--- src/rtl/packetmem_axis_reader_if.sv ---
// Bundle between the packet-memory forwarder port, the reader and the AXI-Stream sink.
//   master : the reader. It drives rd_addr/rd_en/done and TDATA/TVALID/TLAST.
//            It receives ready/len/rd_data from the packet memory and TREADY from downstream.
//   slave  : the environment side. It has the opposite directions.
interface packetmem_axis_reader_if #(
    parameter int DATA_WIDTH = 128,
    parameter int ADDR_WIDTH = 8
);
    logic                  ready_for_forwarder;
    logic [ADDR_WIDTH:0]   len_to_forwarder;
    logic [ADDR_WIDTH-1:0] forwarder_rd_addr;
    logic                  forwarder_rd_en;
    logic [DATA_WIDTH-1:0] forwarder_rd_data;
    logic                  forwarder_done;
    logic [DATA_WIDTH-1:0] TDATA;
    logic                  TVALID;
    logic                  TLAST;
    logic                  TREADY;

    modport master (
        input  ready_for_forwarder, len_to_forwarder, forwarder_rd_data, TREADY,
        output forwarder_rd_addr, forwarder_rd_en, forwarder_done, TDATA, TVALID, TLAST
    );

    modport slave (
        output ready_for_forwarder, len_to_forwarder, forwarder_rd_data, TREADY,
        input  forwarder_rd_addr, forwarder_rd_en, forwarder_done, TDATA, TVALID, TLAST
    );
endinterface

--- src/rtl/packetmem_axis_reader.sv ---
// Transmit end of the packet path. The block drains one accepted packet from packet memory
// and emits it as an AXI-Stream master. A credit-tracked skid FIFO hides the BRAM read
// latency, so the block runs at 1 beat/cycle under full TREADY and loses no data under stalls.
//   axi_aclk    : clock
//   axi_aresetn : async active-low reset, deasserted synchronously
//   bus         : forwarder read port + AXI-Stream master (packetmem_axis_reader_if.master)
//
// state    | meaning
// S_IDLE   | waiting for ready_for_forwarder; latches len
// S_STREAM | issuing reads while credits exist
// S_DRAIN  | all reads issued; waiting for the TLAST handshake
// S_DONE   | one-cycle forwarder_done pulse; buffer released
module packetmem_axis_reader #(
    parameter int DATA_WIDTH  = 128,
    parameter int ADDR_WIDTH  = 8,
    parameter int PESSIMISTIC = 1
) (
    input  logic                    axi_aclk,
    input  logic                    axi_aresetn,
    packetmem_axis_reader_if.master bus
);
    localparam int RD_LAT = 1 + PESSIMISTIC;
    localparam int DEPTH  = RD_LAT + 2;
    localparam int PTR_W  = $clog2(DEPTH);
    localparam int CNT_W  = $clog2(DEPTH + 1) + 1;

    typedef enum logic [1:0] {S_IDLE, S_STREAM, S_DRAIN, S_DONE} state_t;

    state_t                r_state, w_state_nxt;
    logic [ADDR_WIDTH:0]   r_len, r_rd_cnt;
    logic [RD_LAT-1:0]     r_vld, r_lst;
    logic [DATA_WIDTH-1:0] r_mem_d [DEPTH];
    logic [DEPTH-1:0]      r_mem_l;
    logic [PTR_W-1:0]      r_wr_idx, r_rd_idx;
    logic [CNT_W-1:0]      r_count, w_inflight;
    logic                  w_rd_en, w_done, w_last_rd, w_credit;
    logic                  w_push, w_pop, w_tvalid, w_head_l;

    function automatic logic [PTR_W-1:0] ptr_inc(input logic [PTR_W-1:0] p);
        return (p == PTR_W'(DEPTH - 1)) ? '0 : p + 1'b1;
    endfunction

    always_comb begin
        w_inflight = '0;
        for (int i = 0; i < RD_LAT; i++) begin
            w_inflight = w_inflight + CNT_W'(r_vld[i]);
        end
    end

    // A same-cycle pop is not counted as a free slot. This keeps the credit path
    // registered-only and still leaves one spare slot for full-rate streaming.
    assign w_credit  = (r_count + w_inflight) < CNT_W'(DEPTH);
    assign w_last_rd = (r_rd_cnt == r_len - 1'b1);
    assign w_push    = r_vld[RD_LAT-1];
    assign w_tvalid  = (r_count != '0);
    assign w_pop     = w_tvalid & bus.TREADY;
    assign w_head_l  = w_tvalid & r_mem_l[r_rd_idx];

    // state register
    always_ff @(posedge axi_aclk or negedge axi_aresetn) begin
        if (!axi_aresetn) r_state <= S_IDLE;
        else              r_state <= w_state_nxt;
    end

    // next-state logic
    always_comb begin
        w_state_nxt = r_state;
        case (r_state)
            S_IDLE:   if (bus.ready_for_forwarder)
                          w_state_nxt = (bus.len_to_forwarder == '0) ? S_DONE : S_STREAM;
            S_STREAM: if (w_rd_en && w_last_rd) w_state_nxt = S_DRAIN;
            S_DRAIN:  if (w_pop && w_head_l)    w_state_nxt = S_DONE;
            S_DONE:   w_state_nxt = S_IDLE;
            default:  w_state_nxt = S_IDLE;
        endcase
    end

    // output logic
    always_comb begin
        w_rd_en = 1'b0;
        w_done  = 1'b0;
        case (r_state)
            S_STREAM: w_rd_en = w_credit;
            S_DONE:   w_done  = 1'b1;
            default:  ;
        endcase
    end

    always_ff @(posedge axi_aclk or negedge axi_aresetn) begin
        if (!axi_aresetn) begin
            r_len    <= '0;
            r_rd_cnt <= '0;
            r_vld    <= '0;
            r_lst    <= '0;
            r_wr_idx <= '0;
            r_rd_idx <= '0;
            r_count  <= '0;
        end else begin
            if (r_state == S_IDLE && bus.ready_for_forwarder) begin
                r_len    <= bus.len_to_forwarder;
                r_rd_cnt <= '0;
            end else if (w_rd_en) begin
                r_rd_cnt <= r_rd_cnt + 1'b1;
            end

            // The read-valid pipe mirrors the BRAM latency. Each stage carries the TLAST tag with it.
            r_vld[0] <= w_rd_en;
            r_lst[0] <= w_rd_en & w_last_rd;
            for (int i = 1; i < RD_LAT; i++) begin
                r_vld[i] <= r_vld[i-1];
                r_lst[i] <= r_lst[i-1];
            end

            if (w_push) r_wr_idx <= ptr_inc(r_wr_idx);
            if (w_pop)  r_rd_idx <= ptr_inc(r_rd_idx);
            if (w_push && !w_pop)      r_count <= r_count + 1'b1;
            else if (!w_push && w_pop) r_count <= r_count - 1'b1;
        end
    end

    // FIFO storage needs no reset. An empty FIFO masks these registers through r_count.
    always_ff @(posedge axi_aclk) begin
        if (w_push) begin
            r_mem_d[r_wr_idx] <= bus.forwarder_rd_data;
            r_mem_l[r_wr_idx] <= r_lst[RD_LAT-1];
        end
    end

    assign bus.forwarder_rd_en   = w_rd_en;
    assign bus.forwarder_rd_addr = r_rd_cnt[ADDR_WIDTH-1:0];
    assign bus.forwarder_done    = w_done;
    assign bus.TVALID            = w_tvalid;
    assign bus.TDATA             = w_tvalid ? r_mem_d[r_rd_idx] : '0;
    assign bus.TLAST             = w_head_l;
endmodule

--- src/flat_wrapper.sv ---
// flat-port wrapper written by rule: the top's interface ports become plain ports
module packetmem_axis_reader_flat 
#(
    parameter int DATA_WIDTH  = 128,
    parameter int ADDR_WIDTH  = 8,
    parameter int PESSIMISTIC = 1
)
  (axi_aclk, axi_aresetn, bus_ready_for_forwarder, bus_len_to_forwarder, bus_forwarder_rd_data, bus_TREADY, bus_forwarder_rd_addr, bus_forwarder_rd_en, bus_forwarder_done, bus_TDATA, bus_TVALID, bus_TLAST);
  packetmem_axis_reader_if #(.DATA_WIDTH(DATA_WIDTH), .ADDR_WIDTH(ADDR_WIDTH)) bus_i ();
  input  logic axi_aclk;
  input  logic axi_aresetn;
  input wire logic [$bits(bus_i.ready_for_forwarder)-1:0] bus_ready_for_forwarder;
  input wire logic [$bits(bus_i.len_to_forwarder)-1:0] bus_len_to_forwarder;
  input wire logic [$bits(bus_i.forwarder_rd_data)-1:0] bus_forwarder_rd_data;
  input wire logic [$bits(bus_i.TREADY)-1:0] bus_TREADY;
  output wire logic [$bits(bus_i.forwarder_rd_addr)-1:0] bus_forwarder_rd_addr;
  output wire logic [$bits(bus_i.forwarder_rd_en)-1:0] bus_forwarder_rd_en;
  output wire logic [$bits(bus_i.forwarder_done)-1:0] bus_forwarder_done;
  output wire logic [$bits(bus_i.TDATA)-1:0] bus_TDATA;
  output wire logic [$bits(bus_i.TVALID)-1:0] bus_TVALID;
  output wire logic [$bits(bus_i.TLAST)-1:0] bus_TLAST;
  assign bus_i.ready_for_forwarder = bus_ready_for_forwarder;
  assign bus_i.len_to_forwarder = bus_len_to_forwarder;
  assign bus_i.forwarder_rd_data = bus_forwarder_rd_data;
  assign bus_i.TREADY = bus_TREADY;
  assign bus_forwarder_rd_addr = bus_i.forwarder_rd_addr;
  assign bus_forwarder_rd_en = bus_i.forwarder_rd_en;
  assign bus_forwarder_done = bus_i.forwarder_done;
  assign bus_TDATA = bus_i.TDATA;
  assign bus_TVALID = bus_i.TVALID;
  assign bus_TLAST = bus_i.TLAST;
  packetmem_axis_reader #(.DATA_WIDTH(DATA_WIDTH), .ADDR_WIDTH(ADDR_WIDTH), .PESSIMISTIC(PESSIMISTIC)) u_core (.axi_aclk(axi_aclk), .axi_aresetn(axi_aresetn), .bus(bus_i));
endmodule
--- config.mk ---
export PLATFORM = asap7
export DESIGN_NAME = packetmem_axis_reader_flat
export DESIGN_NICKNAME = d
export VERILOG_FILES = /design/src/rtl/packetmem_axis_reader_if.sv /design/src/rtl/packetmem_axis_reader.sv /design/src/flat_wrapper.sv
export SDC_FILE = /design/constraint.sdc
export NUM_CORES = 1
export LEC_CHECK = 0
export BUFFER_PORTS_ARGS = -buffer_cell BUFx2_ASAP7_75t_R
export CAP_MARGIN = 20
export CORE_UTILIZATION = 35
export CORNER = BC
export DETAILED_ROUTE_END_ITERATION = 12
export PLACE_DENSITY = 0.65
export SLEW_MARGIN = 40
export SYNTH_ARGS = -nofsm -noshare
export SYNTH_HDL_FRONTEND = slang
export SYNTH_SLANG_ARGS = --single-unit
--- constraint.sdc ---
# times in ps, capacitances in fF
create_clock -name axi_aclk -period 470 [get_ports axi_aclk]
set_input_delay 23.5 -clock axi_aclk [delete_from_list [all_inputs] [get_ports axi_aclk]]
set_output_delay 23.5 -clock axi_aclk [all_outputs]
set_load 5 [all_outputs]
==> results.md, run 1 <==
- Status: completed
- Global-route wire length before repair: 12.49 mm
- Clock Path Buffers: 3
- P per Cell Area: 24240 nW/um^2
- Final setup violation count: 0
- Synth warn: 1
- CTS Hold Bufs: 677
- Starting Density: 35.18%
- Clock latency on the worst-skew pair: 81 ps
- Crit end category: output port
- Worst setup path class: flip-flop to output port
- Maximum vdd drop: 0.009839 V
- Die height: 34.27 um
- Initial DRC count: 638
- Post-CTS Setup Bufs: 0
- CP arrival: 355 ps
- Worst Max-Slew Pin Slew: 177.9 ps
- First drt pass iteration count: 6
- Cell taking the most area after synthesis: DFFHQNx1
- Commonest cells in the netlist: NOR2x1 (525), AO21x1 (524), DFFHQNx1 (516)
- Syn_area_per_cell: 0.1266 um^2
- PnR worst setup slack: 91.35 ps
- Vias per cell: 6.572
- Final WL: 8.087 mm
- Die Area: 1174 um^2
- GP Congestion: 0.5261
- Fill cells: 4932
- DP Worst Slack: 186.0 ps
- Worst hold path type: input port to flip-flop
- Ant diodes: 0
- Final hold vios: 0
- # IOs: 281
- FF+latch count, synth: 548
- Tmin final: 378.6 ps
- Crit start category: flip-flop
- CTS root buf: BUFx8
- DRC violations left: 0
- Core footprint: 1036 um^2
- Pins over their slew limit: 0
- Most common cell in the synthesized netlist: NOR2x1
- Fmax achieved: 2641 MHz
- Post-synthesis sequential area ratio: 44.62%
- Fin crit share: 80.56%
- TNS Setup: 0 ps
- Number of different library cells in the post-synthesis netlist: 40
- Cts bufs inserted: 30
- Wire per inst: 1.965 um
- Vias in the first global route: 24310
- H-tree depth: 1
- RSZ-0062 raised after global routing: no
- Async SR Flop Fraction: 5.839%
- HPWL after DPL: 4.945 mm
- Leak: 271.9 nW
- Post-Syn Instances: 2879
- Share of layout cells above drive strength 1: 41.66%
- Row cnt: 119
- Worst-path maximum fanout: 79
- Max_cap viols: 0
- Clock Skews: 12.51 ps
- CTS resizes: 0
- CTS tree: done
- Port buffer count: 280
- Top FF cell, synth: DFFHQNx1
- Worst Path Required: 447 ps
- Global route total overflow: 0
- Worst relative slew slack: 44.42%
- Largest net degree at the start of global routing: 130
- Most area-consuming cells after synthesis: DFFHQNx1 (41%), NOR2x1 (13%), AO21x1 (13%)
- Clock Pin Slew Worst Setup and Hold Paths: 16 ps
- Chip Width: 34.27 um
- Final ANT Viol Nets: 0
- P&R area growth vs syn: 24.36%
- CTS sink cnt: 548
- Synth top area share: 41.29%
- Total GRT Usage: 7.923%
- Via count: 27040
- Nets: 3936
- Post-Syn Area: 364.4 um^2
state kept, by name, indices dropped and copies added, names as in the netlist:
signal	flops
u_core.r_count	4
u_core.r_len	9
u_core.r_lst	2
u_core.r_mem_d	512
u_core.r_mem_l	4
u_core.r_rd_cnt	9
u_core.r_rd_idx	2
u_core.r_state	2
u_core.r_vld	2
u_core.r_wr_idx	2
final cells by class:
class / count / area (um^2) / share of cell area (%)
clock buffers: 49 / 12.52 / 2.763
clock inverters: 7 / 0.5978 / 0.1319
inverters: 285 / 12.57 / 2.773
multi-input cells: 1812 / 172.4 / 38.04
flip-flops and latches: 548 / 162.6 / 35.88
well taps: 298 / 8.690 / 1.917
tie cells: 32 / 1.400 / 0.3088
repair buffers: 1084 / 82.44 / 18.19
metrics by stage:
| stage | cell area [um^2] | utilization, % | power, W | hold slack, ps | std cells |
|---|---|---|---|---|---|
| after CTS | 448.8 | 43.33 | 0.01099 | -40.81 | 4054 |
| after global routing | 453.2 | 43.76 | 0.01136 | 1.083 | 4115 |
| after global placement | 384.4 | 37.11 | 0.009268 | 31.83 | 3315 |
| after detailed placement | 386.3 | 37.29 | 0.009290 | 32.02 | 3321 |
| after floorplan | 365.8 | - | 0.008388 | 6.597 | 2910 |
| final | 453.2 | 43.76 | 0.01098 | 2.336 | 4115 |
routing by layer:
layer / track usage [%] / up-vias / share of wire, % / routed length [um]
M5: 1.350 / 0 / 2.3 / 188
M2: 19.71 / 14410 / 42 / 3391
M3: 15.79 / 1245 / 47 / 3811
M4: 1.704 / 190 / 8.6 / 696
M6: 0 / 0 / 0 / 0
M7: 0 / - / 0 / 0
M1: - / 11200 / - / -
worst paths after layout:
check / from / end / slack [ps] / cells past startpoint
max in group asynchronous: axi_aresetn / u_core.r_state[0] / 420 / 6
worst min-delay path: bus_forwarder_rd_data[108] / u_core.r_mem_d[3][108] / 2 / 5
worst min register to register: u_core.r_lst[0] / u_core.r_lst[1] / 27 / 1
worst max-delay path: u_core.r_rd_idx[0] / bus_TDATA[51] / 91 / 5
worst max register to register: u_core.r_vld[1] / u_core.r_mem_d[3][36] / 159 / 8
min in group asynchronous: axi_aresetn / u_core.r_len[1] / 15 / 6
worst max-delay path: stages (launching register included):
cell         delay, ps
DFFASRHQNx1         85
BUFx6f              41
NAND2x1             31
OA211x2             25
OA21x2              17
BUFx2               19
report_power, final:
part,switching (W),leakage [nW],internal [W]
clock,0.000637,12.7,0.000758
combinational,0.00274,174,0.00295
sequential,0.000663,85.1,0.00323
cells in the final DEF, fill, tap and decap left out, types with 4 or more instances in the layout:
cell,count
BUFx6f,18
AOI211x1,4
BUFx2,1023
AND2x2,5
OA211x2,267
XNOR2x2,11
INVx3,5
TIEHIx1,32
BUFx3,42
BUFx12,6
BUFx16f,34
NAND2x1,272
OR3x1,9
DFFASRHQNx1,32
AO21x1,524
OR2x2,6
OA21x2,139
XOR2x2,6
AND3x1,7
BUFx8,5
NOR2x1,525
AND3x4,4
NOR3x1,4
OAI21x1,5
INVx1,281
DFFHQNx1,516
logic make-up after synthesis:
kind of cell | synth area share [%]
compound gates | 25.62
simple gates | 20.54
flops | 44.62
buf+inv | 8.190
xor+xnor | 0.8442
fa+ha+maj | 0.1840
other cells | 0.01200
Note: power is estimated with default switching activity, not from simulation.
==> run 2: changes to the inputs <==
==> constraint.sdc (replaced) <==
# times in ps, capacitances in fF
create_clock -name axi_aclk -period 380 [get_ports axi_aclk]
set_input_delay 19 -clock axi_aclk [delete_from_list [all_inputs] [get_ports axi_aclk]]
set_output_delay 19 -clock axi_aclk [all_outputs]
set_load 5 [all_outputs]
==> run 2 against run 1 <==
  * Clock skew down 0.33 ps
  * Clock power increased by 24%
  * Non-clock buffer count up 65
  * Worst setup slack lost 70 ps
  * Count of clock-buffer cells in the layout is 5 lower
  * Die area is the same
  * Sequential cell count is the same
==> results.md, run 2 (synthesis results as in run 1) <==
- Status: completed
- HPWL after DPL: 4.863 mm
- Flop pwr share: 35.4%
- H-tree depth: 1
- CTS sink cnt: 548
- Commonest non-fill, non-tap cell in the layout: BUFx2
- Port buffer count: 280
- Row cnt: 119
- CP arrival: 340 ps
- Die Area: 1174 um^2
- Fin area: 457.4 um^2
- Worst hold path type: input port to flip-flop
- GP Congestion: 0.5290
- Chip Width: 34.27 um
- Int Power: 0.008569 W
- Share of layout cells above drive strength 1: 42.56%
- Via count: 27310
- Worst-path maximum fanout: 39
- CTS tree: done
- Crit end category: output port
- Final WL: 8.179 mm
- Total GRT Usage: 8.006%
- Max reg flops: 512
- Cts bufs inserted: 30
- Die height: 34.27 um
- Clock latency on the worst-skew pair: 83 ps
- Worst Max-Slew Pin Slew: 152.3 ps
- Max_cap viols: 0
- Fmax achieved: 2789 MHz
- CP bufs+invs: 2
- Final hold vios: 0
- Crit start category: flip-flop
- Placed Area: 385.6 um^2
- Clock Pin Slew Worst Setup and Hold Paths: 15 ps
- Tmin final: 358.6 ps
- CP top delay family: flip-flops
- Total chip power: 0.01359 W
- Critical-path top delay cell: DFFASRHQNx1
- Fin crit share: 94.37%
- Crit-path cells: BUFx3 > NAND2x1 > OA211x2 > OA21x2 > BUFx2
- Vias in the first global route: 24770
- # IOs: 281
- Global-route wire length before repair: 12.62 mm
- Regs by FF count: u_core.r_mem_d (512), u_core.r_len (9), u_core.r_rd_cnt (9)
- CTS resizes: 0
- DRC violations left: 0
- CTS root buf: BUFx8
- Clock power share: 12.7%
- Final setup violation count: 0
- Worst path max stage delay: 92 ps
- Worst relative slew slack: 52.42%
- Biggest register: u_core.r_mem_d
- P&R area growth vs syn: 25.53%
- Ant diodes: 0
- Most frequent cells in the layout: BUFx2 (1082), NOR2x1 (525), AO21x1 (524)
- Comb power frac: 51.8%
- Worst setup path class: flip-flop to output port
- Post-CTS Setup Bufs: 0
- Maximum vdd drop: 0.01245 V
- Largest net degree at the start of global routing: 130
- Final ANT Viol Nets: 0
- Core footprint: 1036 um^2
- Nets: 4001
- Wire per inst: 1.958 um
- TNS Setup: 0 ps
- RSZ-0062 raised after global routing: no
- Vias per cell: 6.537
- Clock Skews: 12.17 ps
- Initial DRC count: 483
- Switching Power: 0.005023 W
- Global route total overflow: 0
- Clock Path Buffers: 3
- Starting Density: 35.18%
- First drt pass iteration count: 4
- Leak: 272.6 nW
- Pins over their slew limit: 0
- CTS Hold Bufs: 676
- Worst Path Required: 361 ps
- P per Cell Area: 29710 nW/um^2
- Sw frac: 36.95%
run 2: worst register-to-register path, stage by stage (launching register included):
cell,delay [ps]
DFFASRHQNx1,67
INVx2,25
AND3x4,45
BUFx3,67
NOR2x1,24
AO21x1,17
BUFx2,13
run 2: path summary, 6_finish.rpt:
path / from / to / slack, ps / cells after the start
max: u_core.r_rd_idx[0] / bus_TDATA[31] / 21 / 5
min: bus_forwarder_rd_data[102] / u_core.r_mem_d[1][102] / 5 / 6
max reg2reg: u_core.r_vld[1] / u_core.r_mem_d[2][47] / 110 / 6
min reg2reg: u_core.r_lst[0] / u_core.r_lst[1] / 31 / 1
max in group asynchronous: axi_aresetn / u_core.r_rd_cnt[6] / 308 / 8
min in group asynchronous: axi_aresetn / u_core.r_rd_cnt[2] / 12 / 7
run 2: power by group through the flow:
stage                     logic (W)  clock network, W  registers [W]
after floorplan             0.00558                 0        0.00480
after global placement      0.00657                 0        0.00489
after detailed placement    0.00659                 0        0.00489
after CTS                   0.00699           0.00176        0.00482
after global routing        0.00737           0.00181        0.00488
final                       0.00705           0.00173        0.00482
run 2: area by class of cell:
cell class	count	area (um^2)
fillers	4882	578.4
multi-input cells	1812	172.4
flip-flops and latches	548	162.6
repair buffers	1149	86.18
inverters	285	12.57
clock buffers	44	12.20
well taps	298	8.690
clock inverters	9	1.400
tie cells	32	1.400
run 2: stage by stage:
stage | worst slack [ps] | cells | utilization, % | hold WS, ps
after CTS | 19.20 | 4054 | 43.30 | -46.81
after floorplan | 136.9 | 2910 | - | 2.097
after detailed placement | 116.4 | 3325 | 37.23 | 31.34
final | 21.40 | 4177 | 44.16 | 4.760
after global placement | 114.9 | 3325 | 37.23 | 30.87
after global routing | 12.51 | 4177 | 44.16 | 1.188
run 2: metal layers:
layer  vias to the layer above  wire (um)  track usage [%]
M6                           0          0                0
M2                       14580       3458            19.68
M7                           -          0                0
M1                       11330          -                -
M5                           0        220            1.491
M4                         207        627            1.656
M3                        1190       3872            16.12
==> run 3: changes to the inputs <==
--- a/config.mk
+++ b/config.mk
@@ -7,6 +7,7 @@
 export LEC_CHECK = 0
 export BUFFER_PORTS_ARGS = -buffer_cell BUFx2_ASAP7_75t_R
 export CAP_MARGIN = 20
+export CORE_ASPECT_RATIO = 0.8
 export CORE_UTILIZATION = 35
 export CORNER = BC
 export DETAILED_ROUTE_END_ITERATION = 12
==> run 3 against run 2 <==
  * Die area hardly changed
  * Sequential share of layout area is 0.12 points higher
  * Clock skew is 2.9 ps lower
  * Global-route usage is 0.16 points lower
  * Wire length is 1.8% lower
  * Sequential power hardly changed
  * Final area is 0.33% lower
  * Total power is 0.28% lower
  * Critical path type unchanged
  * Largest cell class unchanged
  * Largest power group unchanged
  * Highest routed layer unchanged
==> results.md, run 3 (synthesis results as in run 1) <==
- WHS: 5.763 ps
- Share of layout cells above drive strength 1: 42.47%
- Max_cap viols: 0
- Final WL: 8.033 mm
- Final ANT Viol Nets: 0
- Tmin final: 338.9 ps
- Worst setup path class: flip-flop to output port
- Core footprint: 1031 um^2
- GP Congestion: 0.5376
- Vias per cell: 6.654
- Clock Pin Slew Worst Setup and Hold Paths: 16 ps
- Regs by FF count: u_core.r_mem_d (512), u_core.r_len (9), u_core.r_rd_cnt (9)
- First drt pass iteration count: 4
- Die Area: 1175 um^2
- Final setup violation count: 0
- CTS root buf: BUFx8
- Register Area: 162.6 um^2
- Core Util, Final: 44.23%
- Vias in the first global route: 24590
- Row cnt: 106
- GR Util M4: 1.630%
- Commonest non-fill, non-tap cell in the layout: BUFx2
- # IOs: 281
- CTS sink cnt: 548
- Cts bufs inserted: 28
- Leak: 272.9 nW
- Crit end category: output port
- DRC violations left: 0
- Initial DRC count: 540
- Fmax achieved: 2951 MHz
- Worst relative slew slack: 46.94%
- Worst Path Required: 361 ps
- M3 Use GR: 15.38%
- Wire per inst: 1.942 um
- Area of the multi-input gates: 172.4 um^2
- Global-route wire length before repair: 12.35 mm
- Die height: 30.86 um
- Status: completed
- Port buffer count: 280
- RSZ-0062 raised after global routing: no
- Global route total overflow: 0
- Worst hold path type: input port to flip-flop
- Most frequent cells in the layout: BUFx2 (1072), NOR2x1 (525), AO21x1 (524)
- H-tree depth: 1
- Maximum vdd drop: 0.007781 V
- Via count: 27530
- Worst-path maximum fanout: 69
- M3 WL: 3.755 mm
- Biggest register: u_core.r_mem_d
- Total GRT Usage: 7.842%
- Post-CTS Setup Bufs: 0
- TNS Setup: 0 ps
- P per Cell Area: 29730 nW/um^2
- Starting Density: 35.35%
- CTS Hold Bufs: 672
- Ant diodes: 0
- Placed Area: 384.7 um^2
- HPWL after DPL: 4.853 mm
- Pins over their slew limit: 0
- Final hold vios: 0
- Crit start category: flip-flop
- Worst Max-Slew Pin Slew: 169.8 ps
- Clock Skews: 9.263 ps
- CTS tree: done
- Max reg flops: 512
- M2 Use GR: 19.80%
- Clock Path Buffers: 3
- Nets: 3995
- M4 wire len: 602 um
- Clock latency on the worst-skew pair: 83 ps
- M2 wire length: 3.445 mm
- Chip Width: 38.08 um
- Global routing's busiest layer: M2
- P&R area growth vs syn: 25.11%
- Fill cells: 4892
- Largest net degree at the start of global routing: 70
- Fin area: 455.9 um^2
- CTS resizes: 0
- Fin crit share: 89.19%
- CP arrival: 320 ps
==> run 3: cell count changes in the layout (fill, tap and decap cells not counted) <==
cell	before	now
INVx1	282	281
BUFx24	3	4
BUFx6f	24	20
BUFx16f	28	27
CKINVDCx6p67	0	2
INVx6	0	1
BUFx2	1082	1072
CKINVDCx8	1	0
BUFx3	46	53
CKINVDCx5p33	2	1
BUFx4f	4	3
==> run 3: per-layer routing <==
layer,share of wire (%),vias up
M7,0,-
M6,0,0
M5,2.9,0
M4,7.5,207
M3,47,1213
M2,43,14800
M1,-,11310
==> run 3: area by class of cell <==
class,count,share of cell area [%]
timing repair buffer,1145,18.85
clock inverter,9,0.3358
tie,32,0.3070
sequential,548,35.66
inverter,285,2.756
tap,266,1.701
clock buffer,40,2.574
multi-input combinational,1812,37.81
==> run 3: final timing paths <==
kind | startpoint | endpoint | slack [ps] | cells after the start
min in group asynchronous | axi_aresetn | u_core.r_rd_cnt[3] | 9 | 6
hold / removal | bus_forwarder_rd_data[42] | u_core.r_mem_d[0][42] | 6 | 6
setup reg to reg | u_core.r_vld[1] | u_core.r_mem_d[2][61] | 103 | 6
hold reg to reg | u_core.r_lst[0] | u_core.r_lst[1] | 33 | 1
max in group asynchronous | axi_aresetn | u_core.r_rd_idx[0] | 333 | 6
setup / recovery | u_core.r_rd_idx[0] | bus_TDATA[7] | 41 | 6
==> run 3: through the flow <==
| step | setup slack (ps) | std cells | power, W |
|---|---|---|---|
| after global placement | 118.0 | 3296 | 0.01144 |
| after CTS | 38.37 | 4017 | 0.01351 |
| after detailed placement | 114.5 | 3296 | 0.01146 |
| after floorplan | 136.9 | 2910 | 0.01038 |
| final | 41.08 | 4137 | 0.01355 |
| after global routing | 29.09 | 4137 | 0.01400 |
==> run 3: power by group <==
| part | switching, W | leakage [nW] | internal, W |
|---|---|---|---|
| registers | 0.000813 | 85.1 | 0.00399 |
| logic | 0.00340 | 175 | 0.00365 |
| clock network | 0.000799 | 12.5 | 0.000902 |
| total | 0.00501 | 273 | 0.00855 |
==> run 3: worst max-delay path, stage by stage, from the launching register on <==
cell,delay (ps)
DFFASRHQNx1,54
BUFx6f,23
BUFx6f,25
NAND2x1,29
OA211x2,24
OA21x2,17
BUFx2,19
